<file path="config.mk">
export PLATFORM = ihp-sg13g2
export DESIGN_NAME = apply_result_return_flat
export DESIGN_NICKNAME = d
export VERILOG_FILES = /design/src/rtl/apply_result_return_pkg.sv /design/src/rtl/apply_result_return_if.sv /design/src/rtl/apply_result_return.sv /design/src/flat_wrapper.sv
export SDC_FILE = /design/constraint.sdc
export NUM_CORES = 1
export LEC_CHECK = 0
export ABC_AREA = 1
export BUFFER_PORTS_ARGS = -buffer_cell sg13g2_buf_2
export CAP_MARGIN = 0
export CORE_ASPECT_RATIO = 0.6
export CORE_MARGIN = 25
export CORE_UTILIZATION = 50
export CTS_BUF_LIST = sg13g2_buf_16
export CTS_CLUSTER_DIAMETER = 120
export CTS_CLUSTER_SIZE = 6
export DETAILED_ROUTE_END_ITERATION = 8
export PLACE_DENSITY = 0.67
export SLEW_MARGIN = 20
export SYNTH_ARGS = -nofsm -noshare
export SYNTH_HDL_FRONTEND = slang
export SYNTH_SLANG_ARGS = --single-unit
</file>
<file path="constraint.sdc">
create_clock -name clk -period 4.4 [get_ports clk]
set_clock_uncertainty 0.05 [all_clocks]
set_input_delay 0.66 -clock clk [delete_from_list [all_inputs] [get_ports clk]]
set_output_delay 0.66 -clock clk [all_outputs]
set_load 0.005 [all_outputs]
</file>
<file path="src/rtl/apply_result_return_pkg.sv">
// Shared types and default sizing for the apply result-return reorder buffer.
package apply_result_return_pkg;

    localparam int ARR_DEPTH = 8;   // slots in flight, power of two
    localparam int ARR_TAG_W = 3;   // log2(ARR_DEPTH)
    localparam int ARR_IDX_W = 30;  // BDD node index width

    typedef enum logic [1:0] {
        SLOT_FREE    = 2'd0,
        SLOT_PENDING = 2'd1,
        SLOT_DONE    = 2'd2
    } slotState_t;

    // Decode the per-slot valid/done bit pair into its lifecycle state.
    function automatic slotState_t getSlotState(input logic valid, input logic done);
        if (!valid) return SLOT_FREE;
        if (!done)  return SLOT_PENDING;
        return SLOT_DONE;
    endfunction

endpackage

</file>
<file path="src/rtl/apply_result_return_if.sv">
// Issue / completion / response bundle of the apply result-return buffer.
// The slave modport is the buffer itself; master is the surrounding logic.
interface apply_result_return_if
    import apply_result_return_pkg::*;
#(
    parameter int TAG_W = ARR_TAG_W,
    parameter int IDX_W = ARR_IDX_W
) ();

    logic             issue_valid;
    logic             issue_ready;
    logic             issue_hit;
    logic [IDX_W-1:0] issue_result;
    logic [TAG_W-1:0] issue_tag;
    logic             cmp_valid;
    logic [TAG_W-1:0] cmp_tag;
    logic [IDX_W-1:0] cmp_result;
    logic             rsp_valid;
    logic             rsp_ready;
    logic [IDX_W-1:0] rsp_result;
    logic [TAG_W:0]   occupancy;
    logic             err_cmp;

    modport slave (
        input  issue_valid, issue_hit, issue_result,
        input  cmp_valid, cmp_tag, cmp_result,
        input  rsp_ready,
        output issue_ready, issue_tag,
        output rsp_valid, rsp_result,
        output occupancy, err_cmp
    );

    modport master (
        output issue_valid, issue_hit, issue_result,
        output cmp_valid, cmp_tag, cmp_result,
        output rsp_ready,
        input  issue_ready, issue_tag,
        input  rsp_valid, rsp_result,
        input  occupancy, err_cmp
    );

endinterface

</file>
<file path="src/rtl/apply_result_return.sv">
// In-order return buffer for apply requests: hits arrive already resolved,
// misses are completed out of order by the apply engine via their slot tag,
// and responses leave strictly in issue order.
module apply_result_return
    import apply_result_return_pkg::*;
#(
    parameter int DEPTH = ARR_DEPTH,
    parameter int TAG_W = ARR_TAG_W,
    parameter int IDX_W = ARR_IDX_W
) (
    input  logic                 clk,
    input  logic                 resetn,
    apply_result_return_if.slave bus
);

    localparam logic [TAG_W:0] FULL_COUNT = (TAG_W + 1)'(DEPTH);

    logic [TAG_W-1:0] headPtr;
    logic [TAG_W-1:0] tailPtr;
    logic [TAG_W:0]   count;
    logic [DEPTH-1:0] slotValid;
    logic [DEPTH-1:0] slotDone;
    logic [IDX_W-1:0] slotResult [DEPTH];
    logic             errCmp;

    logic             issueFire;
    logic             popFire;
    logic             cmpAccept;

    // All outputs come straight from flops; ready depends only on the
    // registered count, so a pop never frees a slot for the same cycle.
    assign bus.issue_ready = (count != FULL_COUNT);
    assign bus.issue_tag   = tailPtr;
    assign bus.rsp_valid   = slotDone[headPtr];
    assign bus.rsp_result  = slotResult[headPtr];
    assign bus.occupancy   = count;
    assign bus.err_cmp     = errCmp;

    assign issueFire = bus.issue_valid & bus.issue_ready;
    assign popFire   = bus.rsp_valid & bus.rsp_ready;
    assign cmpAccept = bus.cmp_valid &&
                       (getSlotState(slotValid[bus.cmp_tag], slotDone[bus.cmp_tag]) == SLOT_PENDING);

    // Head/tail pointers wrap naturally at DEPTH; count tracks issue minus pop.
    always_ff @(posedge clk or negedge resetn) begin
        if (!resetn) begin
            headPtr <= '0;
            tailPtr <= '0;
            count   <= '0;
        end else begin
            if (issueFire) tailPtr <= tailPtr + 1'b1;
            if (popFire)   headPtr <= headPtr + 1'b1;
            case ({issueFire, popFire})
                2'b10:   count <= count + 1'b1;
                2'b01:   count <= count - 1'b1;
                default: count <= count;
            endcase
        end
    end

    // Slot array: completion, pop and issue always touch distinct slots
    // (pending, done and free respectively), so all three can land together.
    always_ff @(posedge clk or negedge resetn) begin
        if (!resetn) begin
            slotValid <= '0;
            slotDone  <= '0;
            errCmp    <= 1'b0;
            for (int i = 0; i < DEPTH; i++) slotResult[i] <= '0;
        end else begin
            if (cmpAccept) begin
                slotDone[bus.cmp_tag]   <= 1'b1;
                slotResult[bus.cmp_tag] <= bus.cmp_result;
            end else if (bus.cmp_valid) begin
                errCmp <= 1'b1;
            end
            if (popFire) begin
                slotValid[headPtr]  <= 1'b0;
                slotDone[headPtr]   <= 1'b0;
                slotResult[headPtr] <= '0;
            end
            if (issueFire) begin
                slotValid[tailPtr]  <= 1'b1;
                slotDone[tailPtr]   <= bus.issue_hit;
                slotResult[tailPtr] <= bus.issue_hit ? bus.issue_result : '0;
            end
        end
    end

endmodule

</file>
<file path="src/flat_wrapper.sv">
// flat-port wrapper written by rule: the top's interface ports become plain ports
module apply_result_return_flat import apply_result_return_pkg::*;
#(
    parameter int DEPTH = ARR_DEPTH,
    parameter int TAG_W = ARR_TAG_W,
    parameter int IDX_W = ARR_IDX_W
)
  (clk, resetn, bus_issue_valid, bus_issue_hit, bus_issue_result, bus_cmp_valid, bus_cmp_tag, bus_cmp_result, bus_rsp_ready, bus_issue_ready, bus_issue_tag, bus_rsp_valid, bus_rsp_result, bus_occupancy, bus_err_cmp);
  apply_result_return_if #(.TAG_W(TAG_W), .IDX_W(IDX_W)) bus_i ();
  input  logic clk;
  input  logic resetn;
  input wire logic [$bits(bus_i.issue_valid)-1:0] bus_issue_valid;
  input wire logic [$bits(bus_i.issue_hit)-1:0] bus_issue_hit;
  input wire logic [$bits(bus_i.issue_result)-1:0] bus_issue_result;
  input wire logic [$bits(bus_i.cmp_valid)-1:0] bus_cmp_valid;
  input wire logic [$bits(bus_i.cmp_tag)-1:0] bus_cmp_tag;
  input wire logic [$bits(bus_i.cmp_result)-1:0] bus_cmp_result;
  input wire logic [$bits(bus_i.rsp_ready)-1:0] bus_rsp_ready;
  output wire logic [$bits(bus_i.issue_ready)-1:0] bus_issue_ready;
  output wire logic [$bits(bus_i.issue_tag)-1:0] bus_issue_tag;
  output wire logic [$bits(bus_i.rsp_valid)-1:0] bus_rsp_valid;
  output wire logic [$bits(bus_i.rsp_result)-1:0] bus_rsp_result;
  output wire logic [$bits(bus_i.occupancy)-1:0] bus_occupancy;
  output wire logic [$bits(bus_i.err_cmp)-1:0] bus_err_cmp;
  assign bus_i.issue_valid = bus_issue_valid;
  assign bus_i.issue_hit = bus_issue_hit;
  assign bus_i.issue_result = bus_issue_result;
  assign bus_i.cmp_valid = bus_cmp_valid;
  assign bus_i.cmp_tag = bus_cmp_tag;
  assign bus_i.cmp_result = bus_cmp_result;
  assign bus_i.rsp_ready = bus_rsp_ready;
  assign bus_issue_ready = bus_i.issue_ready;
  assign bus_issue_tag = bus_i.issue_tag;
  assign bus_rsp_valid = bus_i.rsp_valid;
  assign bus_rsp_result = bus_i.rsp_result;
  assign bus_occupancy = bus_i.occupancy;
  assign bus_err_cmp = bus_i.err_cmp;
  apply_result_return #(.DEPTH(DEPTH), .TAG_W(TAG_W), .IDX_W(IDX_W)) u_core (.clk(clk), .resetn(resetn), .bus(bus_i));
endmodule
</file>
# Word-level counts from Yosys, hierarchy flattened
# Cells that the tools add are included.
totals:
  ram_bits: 0
  output_inout_bits: 40
  memories: 0
  word_cells: 96
  input_bits: 69
  mem_bits_ro: 0
  latch_bits: 0
  regBits: 267
classes:
  magnitude_cmp: 12
  muxes: 40
  n_mul: 0
  eq_ne: 4
  div_mod_pow: 0
  shift: 0
  add_sub_neg: 4
  bitwise: 13
  n_reduce_logical: 9
op_table:
  columns: ["op", "count"]
  rows:
  - ["240-bit 2-to-1 mux", 3]
  - ["240-bit bitwise mux", 2]
  - ["30-bit demux with 3-bit select", 3]
  - ["240-bit AND", 1]
  - ["240-bit inverter", 1]
  - ["30-bit 2-to-1 mux", 6]
  - ["30-bit binary-select mux with 3-bit select", 1]
  - ["8-bit 2-to-1 mux", 5]
  - ["8-bit AND", 2]
  - ["8-bit OR", 2]
  - ["4-bit greater-or-equal comparator (second input constant)", 3]
  - ["3-bit by 4-bit < comparator with 1-bit output (second input constant)", 3]
  - ["4-bit by 1-bit < comparator with 1-bit output (second input constant)", 3]
  - ["3-bit inverter with 4-bit output", 3]
  - ["1-bit binary-select mux with 3-bit select", 3]
  - ["1-bit demux with 3-bit select", 3]
  - ["3-bit by 1-bit greater-or-equal comparator with 1-bit output (second input constant)", 3]
  - ["8-bit bitwise mux", 1]
  - ["1-bit 2-to-1 mux", 8]
  - ["2-bit 2-to-1 mux", 4]
  - ["8-bit inverter", 1]
  - ["4-bit case mux with 2 select lines", 1]
  - ["1-bit logical AND", 7]
  - ["3-bit by 1-bit adder with 3-bit output (second input constant)", 2]
  - ["9 further kinds", 11]

# Depth between registers and ports, before layout
# Gate-level depths: netlist of the first run.
depth:
  word_depth: 13
  mapped_depth: 18
  ltp_nobuf: 15

# Worst setup path before layout of the first run
# OpenSTA, ideal clock, no wires.
synth_timing:
  path_kind: "input -> register"
  start: "input bus_cmp_tag[2]"
  end: "register u_core.slotResult[10] in the netlist's numbering"
  t_arrival_ns: 1.663
  setup_ns: 0.130
  required_time_ns: 4.220
  path_slack_ns: 2.557
  n_path_buf: 4
  path_stages: 15
  path_cell_list: "buf_4 -> inv_2 -> nor3_1 -> a22oi_1 -> nand4_1 -> nor3_1 -> nand2_2 -> buf_8 -> nor2b_2 -> buf_4 -> inv_4 -> buf_8 -> nand2b_2 -> nand3_1 -> o21ai_1"
synth_between:
  elab_chain_cells: 13
  elab_cells_between_ends: 23
  classes_between: "order compare: 2; eq/ne: 1; mux: 16; bitwise: 2; reduce/logical: 2"
synth_rtl:
  columns: ["element", "line_no", "rtl"]
  rows:
  - ["from (decl)", "flat_wrapper.sv:16", "input wire logic [$bits(bus_i.cmp_tag)-1:0] bus_cmp_tag;"]
  - ["1-bit binary-select mux with 3-bit select", "apply_result_return.sv:42", "(getSlotState(slotValid[bus.cmp_tag], slotDone[bus.cmp_tag]) == SLOT_PENDING);"]
  - ["1-bit 2-to-1 mux (implied by the code)", "apply_result_return.sv:42", null]
  - ["1-bit 2-to-1 mux (2 in series)", "apply_result_return_pkg.sv:17", "if (!done) return SLOT_PENDING;"]
  - ["2-bit 2-to-1 mux", "apply_result_return_pkg.sv:18", "return SLOT_DONE;"]
  - ["2-bit 2-to-1 mux", "apply_result_return_pkg.sv:17", null]
  - ["2-bit by 1-bit == test with 1-bit output", "apply_result_return.sv:42", null]
  - ["1-bit logical AND", "apply_result_return.sv:41", "assign cmpAccept = bus.cmp_valid &&"]
  - ["240-bit 2-to-1 mux *", "apply_result_return.sv:70", "if (cmpAccept) begin"]
  - ["240-bit AND (no source line)", null, null]
  - ["240-bit 2-to-1 mux *", "apply_result_return.sv:76", "if (popFire) begin"]
  - ["240-bit bitwise mux", "apply_result_return.sv:84", "slotResult[tailPtr] <= bus.issue_hit ? bus.issue_result : '0;"]
  - ["240-bit 2-to-1 mux *", "apply_result_return.sv:81", "if (issueFire) begin"]
  - ["to (signal, indexed assignment)", "apply_result_return.sv:72", "slotResult[bus.cmp_tag] <= bus.cmp_result;"]
  - ["to (signal, indexed assignment)", "apply_result_return.sv:84", null]
  - ["to (decl)", "apply_result_return.sv:23", "logic [IDX_W-1:0] slotResult [DEPTH];"]
# Every way passes the cells marked *; elsewhere a longest branch is shown, timed or not. The select of a mux whose other input is x is not followed.
# A chain may end at the register's enable or synchronous reset.

# Worst setup path after layout of the first run
layout_timing:
  start: "register u_core.headPtr[0]"
  end: "output bus_rsp_result[12]"
layout_between:
  elab_chain_cells: 4
layout_rtl:
  columns: ["element", "line_no", "rtl"]
  rows:
  - ["from (decl)", "apply_result_return.sv:18", "logic [TAG_W-1:0] headPtr;"]
  - ["from (signal assigned)", "apply_result_return.sv:52", "if (popFire) headPtr <= headPtr + 1'b1;"]
  - ["3-bit inverter with 4-bit output (implied by the code)", "apply_result_return.sv:35", "assign bus.rsp_result = slotResult[headPtr];"]
  - ["30-bit binary-select mux with 3-bit select", "apply_result_return.sv:35", null]
  - ["30-bit 2-to-1 mux (implied by the code) (2 in series)", "apply_result_return.sv:35", null]
  - ["to (decl)", "flat_wrapper.sv:22", "output wire logic [$bits(bus_i.rsp_result)-1:0] bus_rsp_result;"]
# Every way passes these cells. The select of a mux whose other input is x is not followed.

==> impl_metrics.json, run 1 <==
{
  "status": "completed",
  "rsz0062_at_grt": "false",
  "cts_sinks": 267,
  "wirelength_um": 87900,
  "coreArea_mm2": 0.0563,
  "cts_made_buffers": 54,
  "max_stage_delay_ns": 0.26,
  "cts_root_buf": "buf_16",
  "crit_buf_inv": 8,
  "min_period_ns": 3.18,
  "finalPower_uw": 11300,
  "path_clk_slew_ns": 0.02,
  "worst_pin_slew_ns": 0.488,
  "p_sw_uw": 3440,
  "tns_ns": 0,
  "die_x_um": 361,
  "final_nets": 2344,
  "postRouteAntennaNets": 0,
  "cp_top_family": "buffers and inverters",
  "path_class": "register to output pin",
  "ys_seq_area_share_pct": 45.1,
  "initial_core_util_pct": 51.5,
  "cts_hold_buf": 0,
  "ir_worst_vdd_v": 0.00782,
  "postCtsSetupBuffers": 0,
  "period_share_pct": 72.4,
  "portBuffers": 108,
  "swShare_pct": 30.3,
  "path_cells": "buf_1 -> buf_1 -> inv_4 -> buf_1 -> buf_1 -> buf_1 -> buf_1 -> a21oi_1 -> a22oi_1 -> nand4_1 -> buf_2",
  "slowest_stage": "buf_1",
  "worstSkewPairLatency_ns": 0.28,
  "drt_pass1_iterations": 7,
  "synthesis.nets": 2139,
  "clockPowerShare_pct": 24.4,
  "grt_start_max_net_pins": 9,
  "cp_max_fo": 8,
  "overflow": 0,
  "synth-seq-cells": 267,
  "synth.distinct_cells": 30,
  "syn_area_per_cell_um2": 14.0,
  "die_area_mm2": 0.0854,
  "layout_common_cells": "491 x nand2_1, 302 x o21ai_1, 280 x nand3_1, 267 x dfrbpq_1, 229 x buf_1",
  "globalplace.congestion": 0.526,
  "synthesis.area_mm2": 0.0290,
  "cts_tree": "built",
  "postCtsResizedCells": 0,
  "via_per_inst": 6.92,
  "grt_pass1_wl_um": 126000,
  "htree_num_levels": 3,
  "hold_viol": 0,
  "setup_violations": 0,
  "max-cap-violations": 0,
  "slew_headroom_pct": 80.6,
  "wl_per_cell_um": 38.6,
  "crit_top_cell": "buf_1",
  "grt_pass1_vias": 15500,
  "endpoint_kind": "output pin",
  "slew_violations": 0,
  "hpwl_um": 66200,
  "final_common_cell": "nand2_1",
  "leakagePower_uw": 1.73,
  "fanout_violations": 0,
  "tapCellCount": 0,
  "drive_above_1_share_pct": 12.1,
  "drc": 0,
  "power.density_mw_per_mm2": 354,
  "arrival_ns": 2.47,
  "ios": 109,
  "antenna_found_initial": 0,
  "num_rows": 48,
  "routed-via-count": 15800,
  "clockBufferDepth": 3,
  "required_ns": 3.69,
  "track_usage_pct": 13.1,
  "yosysWarnings": 1,
  "fmax_mhz": 314,
  "intPower_uw": 7910,
  "first_iter_violations": 1248,
  "synthCells": 2070,
  "p_comb_share_pct": 30.6,
  "startpoint_type": "register",
  "areaGrowthSynthToFinish_pct": 10.3,
  "worstHoldPathType": "register to register",
  "seq_power_share_pct": 45.0,
  "finish.utilization_pct": 56.8,
  "dieHeight_um": 237,
  "diodes": 0
}
==> state kept, by name, indices dropped and copies added, names as in the netlist <==
name	count
u_core.slotDone	8
u_core.headPtr	3
u_core.slotValid	8
u_core.bus.occupancy	4
u_core.bus.err_cmp	1
u_core.slotResult	240
u_core.bus.issue_tag	3
==> final timing paths <==
path | start | end | slack, ns | cells after the start
worst max-delay path | u_core.headPtr[0] | bus_rsp_result[12] | 1.22 | 11
worst min-delay path | u_core.bus.err_cmp | u_core.bus.err_cmp | 0.25 | 1
worst max register to register | u_core.headPtr[1] | u_core.slotResult[110] | 1.60 | 11
worst min register to register | u_core.bus.err_cmp | u_core.bus.err_cmp | 0.25 | 1
max in group asynchronous | resetn | u_core.slotResult[128] | 2.46 | 6
min in group asynchronous | resetn | u_core.slotResult[212] | 0.57 | 1
==> area by class of cell <==
class | instances | area [µm²]
Clock inverter | 1 | 10.9
Inverter | 194 | 1130
Sequential cell | 267 | 13100
Fill cell | 3142 | 24300
Multi-Input combinational cell | 1421 | 12600
Clock buffer | 57 | 2590
Timing Repair Buffer | 337 | 2640
==> synth_stat cells, drive strengths merged <==
library cell / instances / area [µm²]
o21ai: 302 / 2740
and2: 2 / 18.1
a21oi: 47 / 432
xnor2: 4 / 58.1
a21o: 1 / 12.7
nand4: 25 / 272
nand2: 502 / 3680
dfrbpq: 267 / 13100
inv: 194 / 1130
nor2b: 18 / 203
a22oi: 54 / 586
nand3: 280 / 2540
mux2: 3 / 54.4
nor3: 15 / 158
buf: 188 / 2240
xor2: 1 / 14.5
nor2: 30 / 279
nand2b: 137 / 1520
==> worst register-to-register path, delay by kind of cell, from the launching register on <==
family,cells,stage delay (ns)
AO/OA/AOI/OAI,1,0.06
buffers and inverters,6,1.73
flip-flops,1,0.24
AND/OR/NAND/NOR,4,0.57
==> power by group through the flow <==
stage | Sequential, µW | Combinational, µW | Clock (µW)
floorplan | 4980 | 2260 | 0
global placement | 5100 | 3320 | 0
detailed placement | 5110 | 3380 | 0
CTS | 5090 | 3400 | 2740
global route | 5160 | 3800 | 2840
finish | 5100 | 3480 | 2770
==> metal layers <==
| metal | up-vias | GRT usage, % | routed length [µm] |
|---|---|---|---|
| Metal1 | 7362 | - | - |
| Metal2 | 7616 | 26.4 | 36100 |
| Metal3 | 718 | 25.8 | 47000 |
| Metal4 | 54 | 0.0904 | 4320 |
| Metal5 | - | 0.0394 | 490 |
==> cells by family after synthesis <==
family | count (synthesis) | synth area share [%]
compound gates | 404 | 13.0
xor+xnor | 5 | 0.250
buf+inv | 382 | 11.6
flops | 267 | 45.1
mux | 3 | 0.188
simple gates | 1009 | 29.9
==> per-stage QoR <==
| step | setup WS, ns | hold slack [ns] | area (µm²) | cells |
|---|---|---|---|---|
| after CTS | 1.23 | 0.243 | 32000 | 2277 |
| after global routing | 1.03 | 0.255 | 32000 | 2277 |
| after global placement | 1.50 | 0.244 | 29400 | 2219 |
| after floorplan | 2.56 | 0.223 | 29000 | 2070 |
| final | 1.22 | 0.247 | 32000 | 2277 |
| after detailed placement | 1.50 | 0.232 | 29400 | 2219 |
No activity file was read; power rests on OpenSTA's default activity.
==> run 2: changes to the inputs <==
==> constraint.sdc (replaced) <==
create_clock -name clk -period 3.2 [get_ports clk]
set_clock_uncertainty 0.05 [all_clocks]
set_input_delay 0.48 -clock clk [delete_from_list [all_inputs] [get_ports clk]]
set_output_delay 0.48 -clock clk [all_outputs]
set_load 0.005 [all_outputs]
==> run 2 against run 1 <==
- die area stayed put
- sequential share of layout area down 0.15 points
- largest cell class unchanged
- critical endpoint unchanged
- non-clock buffer count grew 13
- worst hold slack got worse by 0.012 ns
- largest power group unchanged
==> impl_metrics.json, run 2 (synthesis gave the netlist of run 1 again) <==
{
  "status": "completed",
  "via_per_inst": 6.86,
  "areaGrowthSynthToFinish_pct": 10.7,
  "fanout_violations": 0,
  "overflow": 0,
  "grt_pass1_wl_um": 125000,
  "grt_start_max_net_pins": 9,
  "fill_cells": 3144,
  "die_area_mm2": 0.0854,
  "dr_wl_metal3_um": 46300,
  "fin_cells": 2290,
  "max-cap-violations": 0,
  "ff2ff_path_depth": 16,
  "ir_worst_vdd_v": 0.00929,
  "required_ns": 2.67,
  "wirelength_um": 86000,
  "arrival_ns": 2.22,
  "postCtsResizedCells": 0,
  "cts_root_buf": "buf_16",
  "dpl_worst_slack_ns": 0.674,
  "min_period_ns": 2.75,
  "largest_reg_flops": 240,
  "dieHeight_um": 237,
  "min_path_cells": 1,
  "regArea_mm2": 0.0131,
  "postPlaceCellArea_mm2": 0.0295,
  "coreArea_mm2": 0.0563,
  "cts_tree": "built",
  "hpwl_um": 65700,
  "whs_ns": 0.235,
  "grt_pass1_vias": 15600,
  "portBuffers": 108,
  "drt_pass1_iterations": 5,
  "diodes": 0,
  "worst_pin_slew_ns": 0.631,
  "drive_above_1_share_pct": 12.4,
  "htree_num_levels": 3,
  "cts_sinks": 267,
  "multi_input_area_mm2": 0.0126,
  "final_nets": 2357,
  "leakagePower_uw": 1.71,
  "tapCellCount": 0,
  "globalplace.congestion": 0.520,
  "wl_metal4_um": 4500,
  "power.density_mw_per_mm2": 485,
  "endpoint_kind": "output pin",
  "dpl.cell_count": 2232,
  "hold_viol": 0,
  "worst_slack_ns": 0.452,
  "first_iter_violations": 1139,
  "postRouteAntennaNets": 0,
  "rsz0062_at_grt": "false",
  "period_share_pct": 85.9,
  "path_clk_slew_ns": 0.02,
  "slew_headroom_pct": 74.8,
  "postCtsSetupBuffers": 0,
  "drc": 0,
  "num_rows": 48,
  "track_usage_pct": 12.9,
  "worstSkewPairLatency_ns": 0.28,
  "wl_per_cell_um": 37.5,
  "wirelength_metal2_um": 34900,
  "cts_made_buffers": 54,
  "layout_common_cells": "491 x nand2_1, 302 x o21ai_1, 280 x nand3_1, 267 x dfrbpq_1, 233 x buf_1",
  "cp_max_fo": 8,
  "routed-via-count": 15700,
  "reg_top3": "u_core.slotResult: 240 flops, u_core.slotDone: 8 flops, u_core.slotValid: 8 flops",
  "setup_violations": 0,
  "ios": 109,
  "slew_violations": 0,
  "startpoint_type": "register",
  "path_class": "register to output pin",
  "clockBufferDepth": 3,
  "tns_ns": 0,
  "stdcell_area_mm2": 0.0321,
  "final_common_cell": "nand2_1",
  "worstHoldPathType": "register to register",
  "die_x_um": 361,
  "regMostFlops": "u_core.slotResult",
  "antenna_found_initial": 0,
  "initial_core_util_pct": 51.5,
  "cts_hold_buf": 0,
  "fmax_mhz": 364
}
## run 2: stage by stage
step	power, µW	utilization [%]
5_1_grt	16200	57.0
3_3_place_gp	11600	52.4
4_1_cts	15400	57.0
2_1_floorplan	9950	-
3_5_place_dp	11700	52.4
6_report	15600	57.0
## run 2: per-layer routing
metal   part of all wire [%]  global-route usage (%)
Metal2                    41                    25.9
Metal4                   5.2                   0.331
Metal5                  0.32                  0.0473
Metal3                    54                    25.2
## run 2: layout make-up
type / instances / area share (%)
Clock buffer: 57 / 8.04
Clock inverter: 1 / 0.0339
Inverter: 194 / 3.53
Multi-Input combinational cell: 1421 / 39.1
Sequential cell: 267 / 40.7
Timing Repair Buffer: 350 / 8.60
## run 2: final timing paths
check	from	endpoint	slack, ns
worst max-delay path	u_core.headPtr[0]	bus_rsp_result[12]	0.45
worst min-delay path	u_core.bus.err_cmp	u_core.bus.err_cmp	0.23
worst max register to register	u_core.headPtr[2]	u_core.slotResult[189]	0.60
worst min register to register	u_core.bus.err_cmp	u_core.bus.err_cmp	0.23
max in group asynchronous	resetn	u_core.slotResult[235]	1.59
min in group asynchronous	resetn	u_core.slotResult[219]	0.63
## run 2: power breakdown
part,internal (µW),switching (µW)
logic,1730,3040
clock network,2590,1220
registers,6570,436
## run 2: critical path, stage by stage, from the launching register on
cell      delay (ns)
dfrbpq_1        0.28
buf_2           0.21
nand2_2         0.10
nor2_2          0.09
buf_1           0.27
buf_1           0.33
buf_1           0.29
a22oi_1         0.15
nand4_1         0.10
buf_2           0.10
==> run 3: changes to the inputs <==
--- a/config.mk
+++ b/config.mk
@@ -8,14 +8,14 @@
 export ABC_AREA = 1
 export BUFFER_PORTS_ARGS = -buffer_cell sg13g2_buf_2
 export CAP_MARGIN = 0
-export CORE_ASPECT_RATIO = 0.6
+export CORE_ASPECT_RATIO = 2
 export CORE_MARGIN = 25
-export CORE_UTILIZATION = 50
+export CORE_UTILIZATION = 60
 export CTS_BUF_LIST = sg13g2_buf_16
 export CTS_CLUSTER_DIAMETER = 120
 export CTS_CLUSTER_SIZE = 6
 export DETAILED_ROUTE_END_ITERATION = 8
-export PLACE_DENSITY = 0.67
+export PLACE_DENSITY = 0.79
 export SLEW_MARGIN = 20
 export SYNTH_ARGS = -nofsm -noshare
 export SYNTH_HDL_FRONTEND = slang
==> run 3 against run 2 <==
- cell count stayed put
- utilization is 11 points higher
- sequential share of layout area hardly changed
- worst hold slack better by 0.0082 ns
- die area is 13% lower
- routed wire length is 4.9% lower
- largest power group unchanged
- combinational power is 1% lower
- first-iteration DRC count is 46% higher
==> impl_metrics.json, run 3 (synthesis gave the netlist of run 1 again) <==
{
  "antenna_found_initial": 0,
  "wirelength_um": 81800,
  "tapCellCount": 0,
  "p_comb_share_pct": 30.4,
  "arrival_ns": 2.17,
  "dieHeight_um": 361,
  "first_iter_violations": 1664,
  "htree_num_levels": 3,
  "r2r-end": "u_core.slotResult[64]",
  "reg_top3": "u_core.slotResult: 240 flops, u_core.slotDone: 8 flops, u_core.slotValid: 8 flops",
  "use_metal2_pct": 35.9,
  "fmax_mhz": 371,
  "portBuffers": 108,
  "worstHoldPathType": "register to register",
  "regMostFlops": "u_core.slotResult",
  "cts_sinks": 267,
  "rrSetupSlack_ns": 0.64,
  "layout_common_cells": "491 x nand2_1, 302 x o21ai_1, 280 x nand3_1, 267 x dfrbpq_1, 230 x buf_1",
  "hold_end": "u_core.bus.err_cmp",
  "min_from": "u_core.bus.err_cmp",
  "tns_ns": 0,
  "slew_violations": 0,
  "ios": 109,
  "grt_pass1_vias": 15300,
  "setup_violations": 0,
  "initial_core_util_pct": 61.1,
  "ff2ff_path_depth": 14,
  "path_clk_slew_ns": 0.02,
  "max-cap-violations": 0,
  "final_nets": 2357,
  "cts_hold_buf": 0,
  "intPower_uw": 10900,
  "hpwl_um": 60300,
  "ir_worst_vdd_v": 0.00859,
  "seq_power_share_pct": 45.3,
  "via_per_inst": 7.28,
  "postRouteAntennaNets": 0,
  "gr-max-usage-layer": "Metal2",
  "r2r_start": "u_core.headPtr[2]",
  "areaGrowthSynthToFinish_pct": 10.7,
  "diodes": 0,
  "coreArea_mm2": 0.0475,
  "required_ns": 2.67,
  "hold_viol": 0,
  "die_area_mm2": 0.0742,
  "drc": 0,
  "p_sw_uw": 4580,
  "status": "completed",
  "grt_start_max_net_pins": 9,
  "cp_max_fo": 8,
  "path_class": "register to output pin",
  "worst_pin_slew_ns": 0.646,
  "routed-via-count": 16700,
  "startpoint_type": "register",
  "min_period_ns": 2.70,
  "crit_path_start": "u_core.headPtr[0]",
  "endpoint_kind": "output pin",
  "leakagePower_uw": 1.17,
  "fanout_violations": 0,
  "overflow": 0,
  "drive_above_1_share_pct": 12.6,
  "die_x_um": 206,
  "wl_per_cell_um": 35.7,
  "worstSkewPairLatency_ns": 0.27,
  "postCtsResizedCells": 0,
  "num_rows": 81,
  "cts_tree": "built",
  "largest_reg_flops": 240,
  "rsz0062_at_grt": "false",
  "swShare_pct": 29.6,
  "drt_pass1_iterations": 5,
  "track_usage_pct": 14.3,
  "clockPowerShare_pct": 24.2,
  "cts_root_buf": "buf_16",
  "globalplace.congestion": 0.535,
  "min_path_cells": 1,
  "use_metal3_pct": 20.2,
  "final_common_cell": "nand2_1",
  "clockBufferDepth": 3,
  "slew_headroom_pct": 74.2,
  "postCtsSetupBuffers": 0,
  "grt_pass1_wl_um": 119000,
  "period_share_pct": 84.3,
  "grtUsagemetal4_pct": 2.95,
  "power.density_mw_per_mm2": 481,
  "whs_ns": 0.243,
  "cts_made_buffers": 54
}
## run 3: changes by cell type in the layout (fill, tap and decap cells not counted)
cell,before,now
buf_4,2,0
buf_1,233,230
buf_2,115,120
## run 3: area by class of cell
class	count	area, µm²
sequential	267	13100
multi-input combinational	1421	12600
inverter	194	1130
fill	2374	15300
clock buffer	57	2590
timing repair buffer	350	2760
clock inverter	1	10.9
## run 3: power by group through the flow
stage	combinational, µW	clock (µW)	sequential [µW]
3_3_place_gp	4430	0	6990
3_5_place_dp	4560	0	7020
2_1_floorplan	3100	0	6850
4_1_cts	4630	3720	7000
5_1_grt	5170	3840	7090
6_report	4710	3750	7010
## run 3: layer usage
layer	wire [µm]	share of wire (%)
Metal3	32700	40
Metal5	374	0.46
Metal2	37000	45
Metal4	11700	14
## run 3: metrics by stage
stage	instance area [µm²]	setup slack, ns	total power (µW)	utilization, %	std cells
2_1_floorplan	29000	1.54	9950	-	2070
3_3_place_gp	29500	0.763	11400	62.2	2232
3_5_place_dp	29500	0.676	11600	62.2	2232
4_1_cts	32100	0.513	15400	67.7	2290
5_1_grt	32100	0.404	16100	67.7	2290
6_report	32100	0.502	15500	67.7	2290
## run 3: worst max path at each step
stage | to | slack, ns
final | bus_rsp_result[29] | 0.50
after global placement | u_core.slotResult[191] | 0.76
after floorplan | u_core.slotResult[11] | 1.54
after detailed placement | u_core.slotResult[191] | 0.68
after CTS | bus_rsp_result[29] | 0.51
after global routing | bus_rsp_result[29] | 0.40
## run 3: critical path: stages, from the launching register on
cell and delay [ns]:
dfrbpq_1 0.30, nand2_2 0.13, nor2_2 0.26, buf_1 0.34
buf_1 0.25, buf_1 0.24, a22oi_1 0.17, nand4_1 0.10
buf_2 0.10
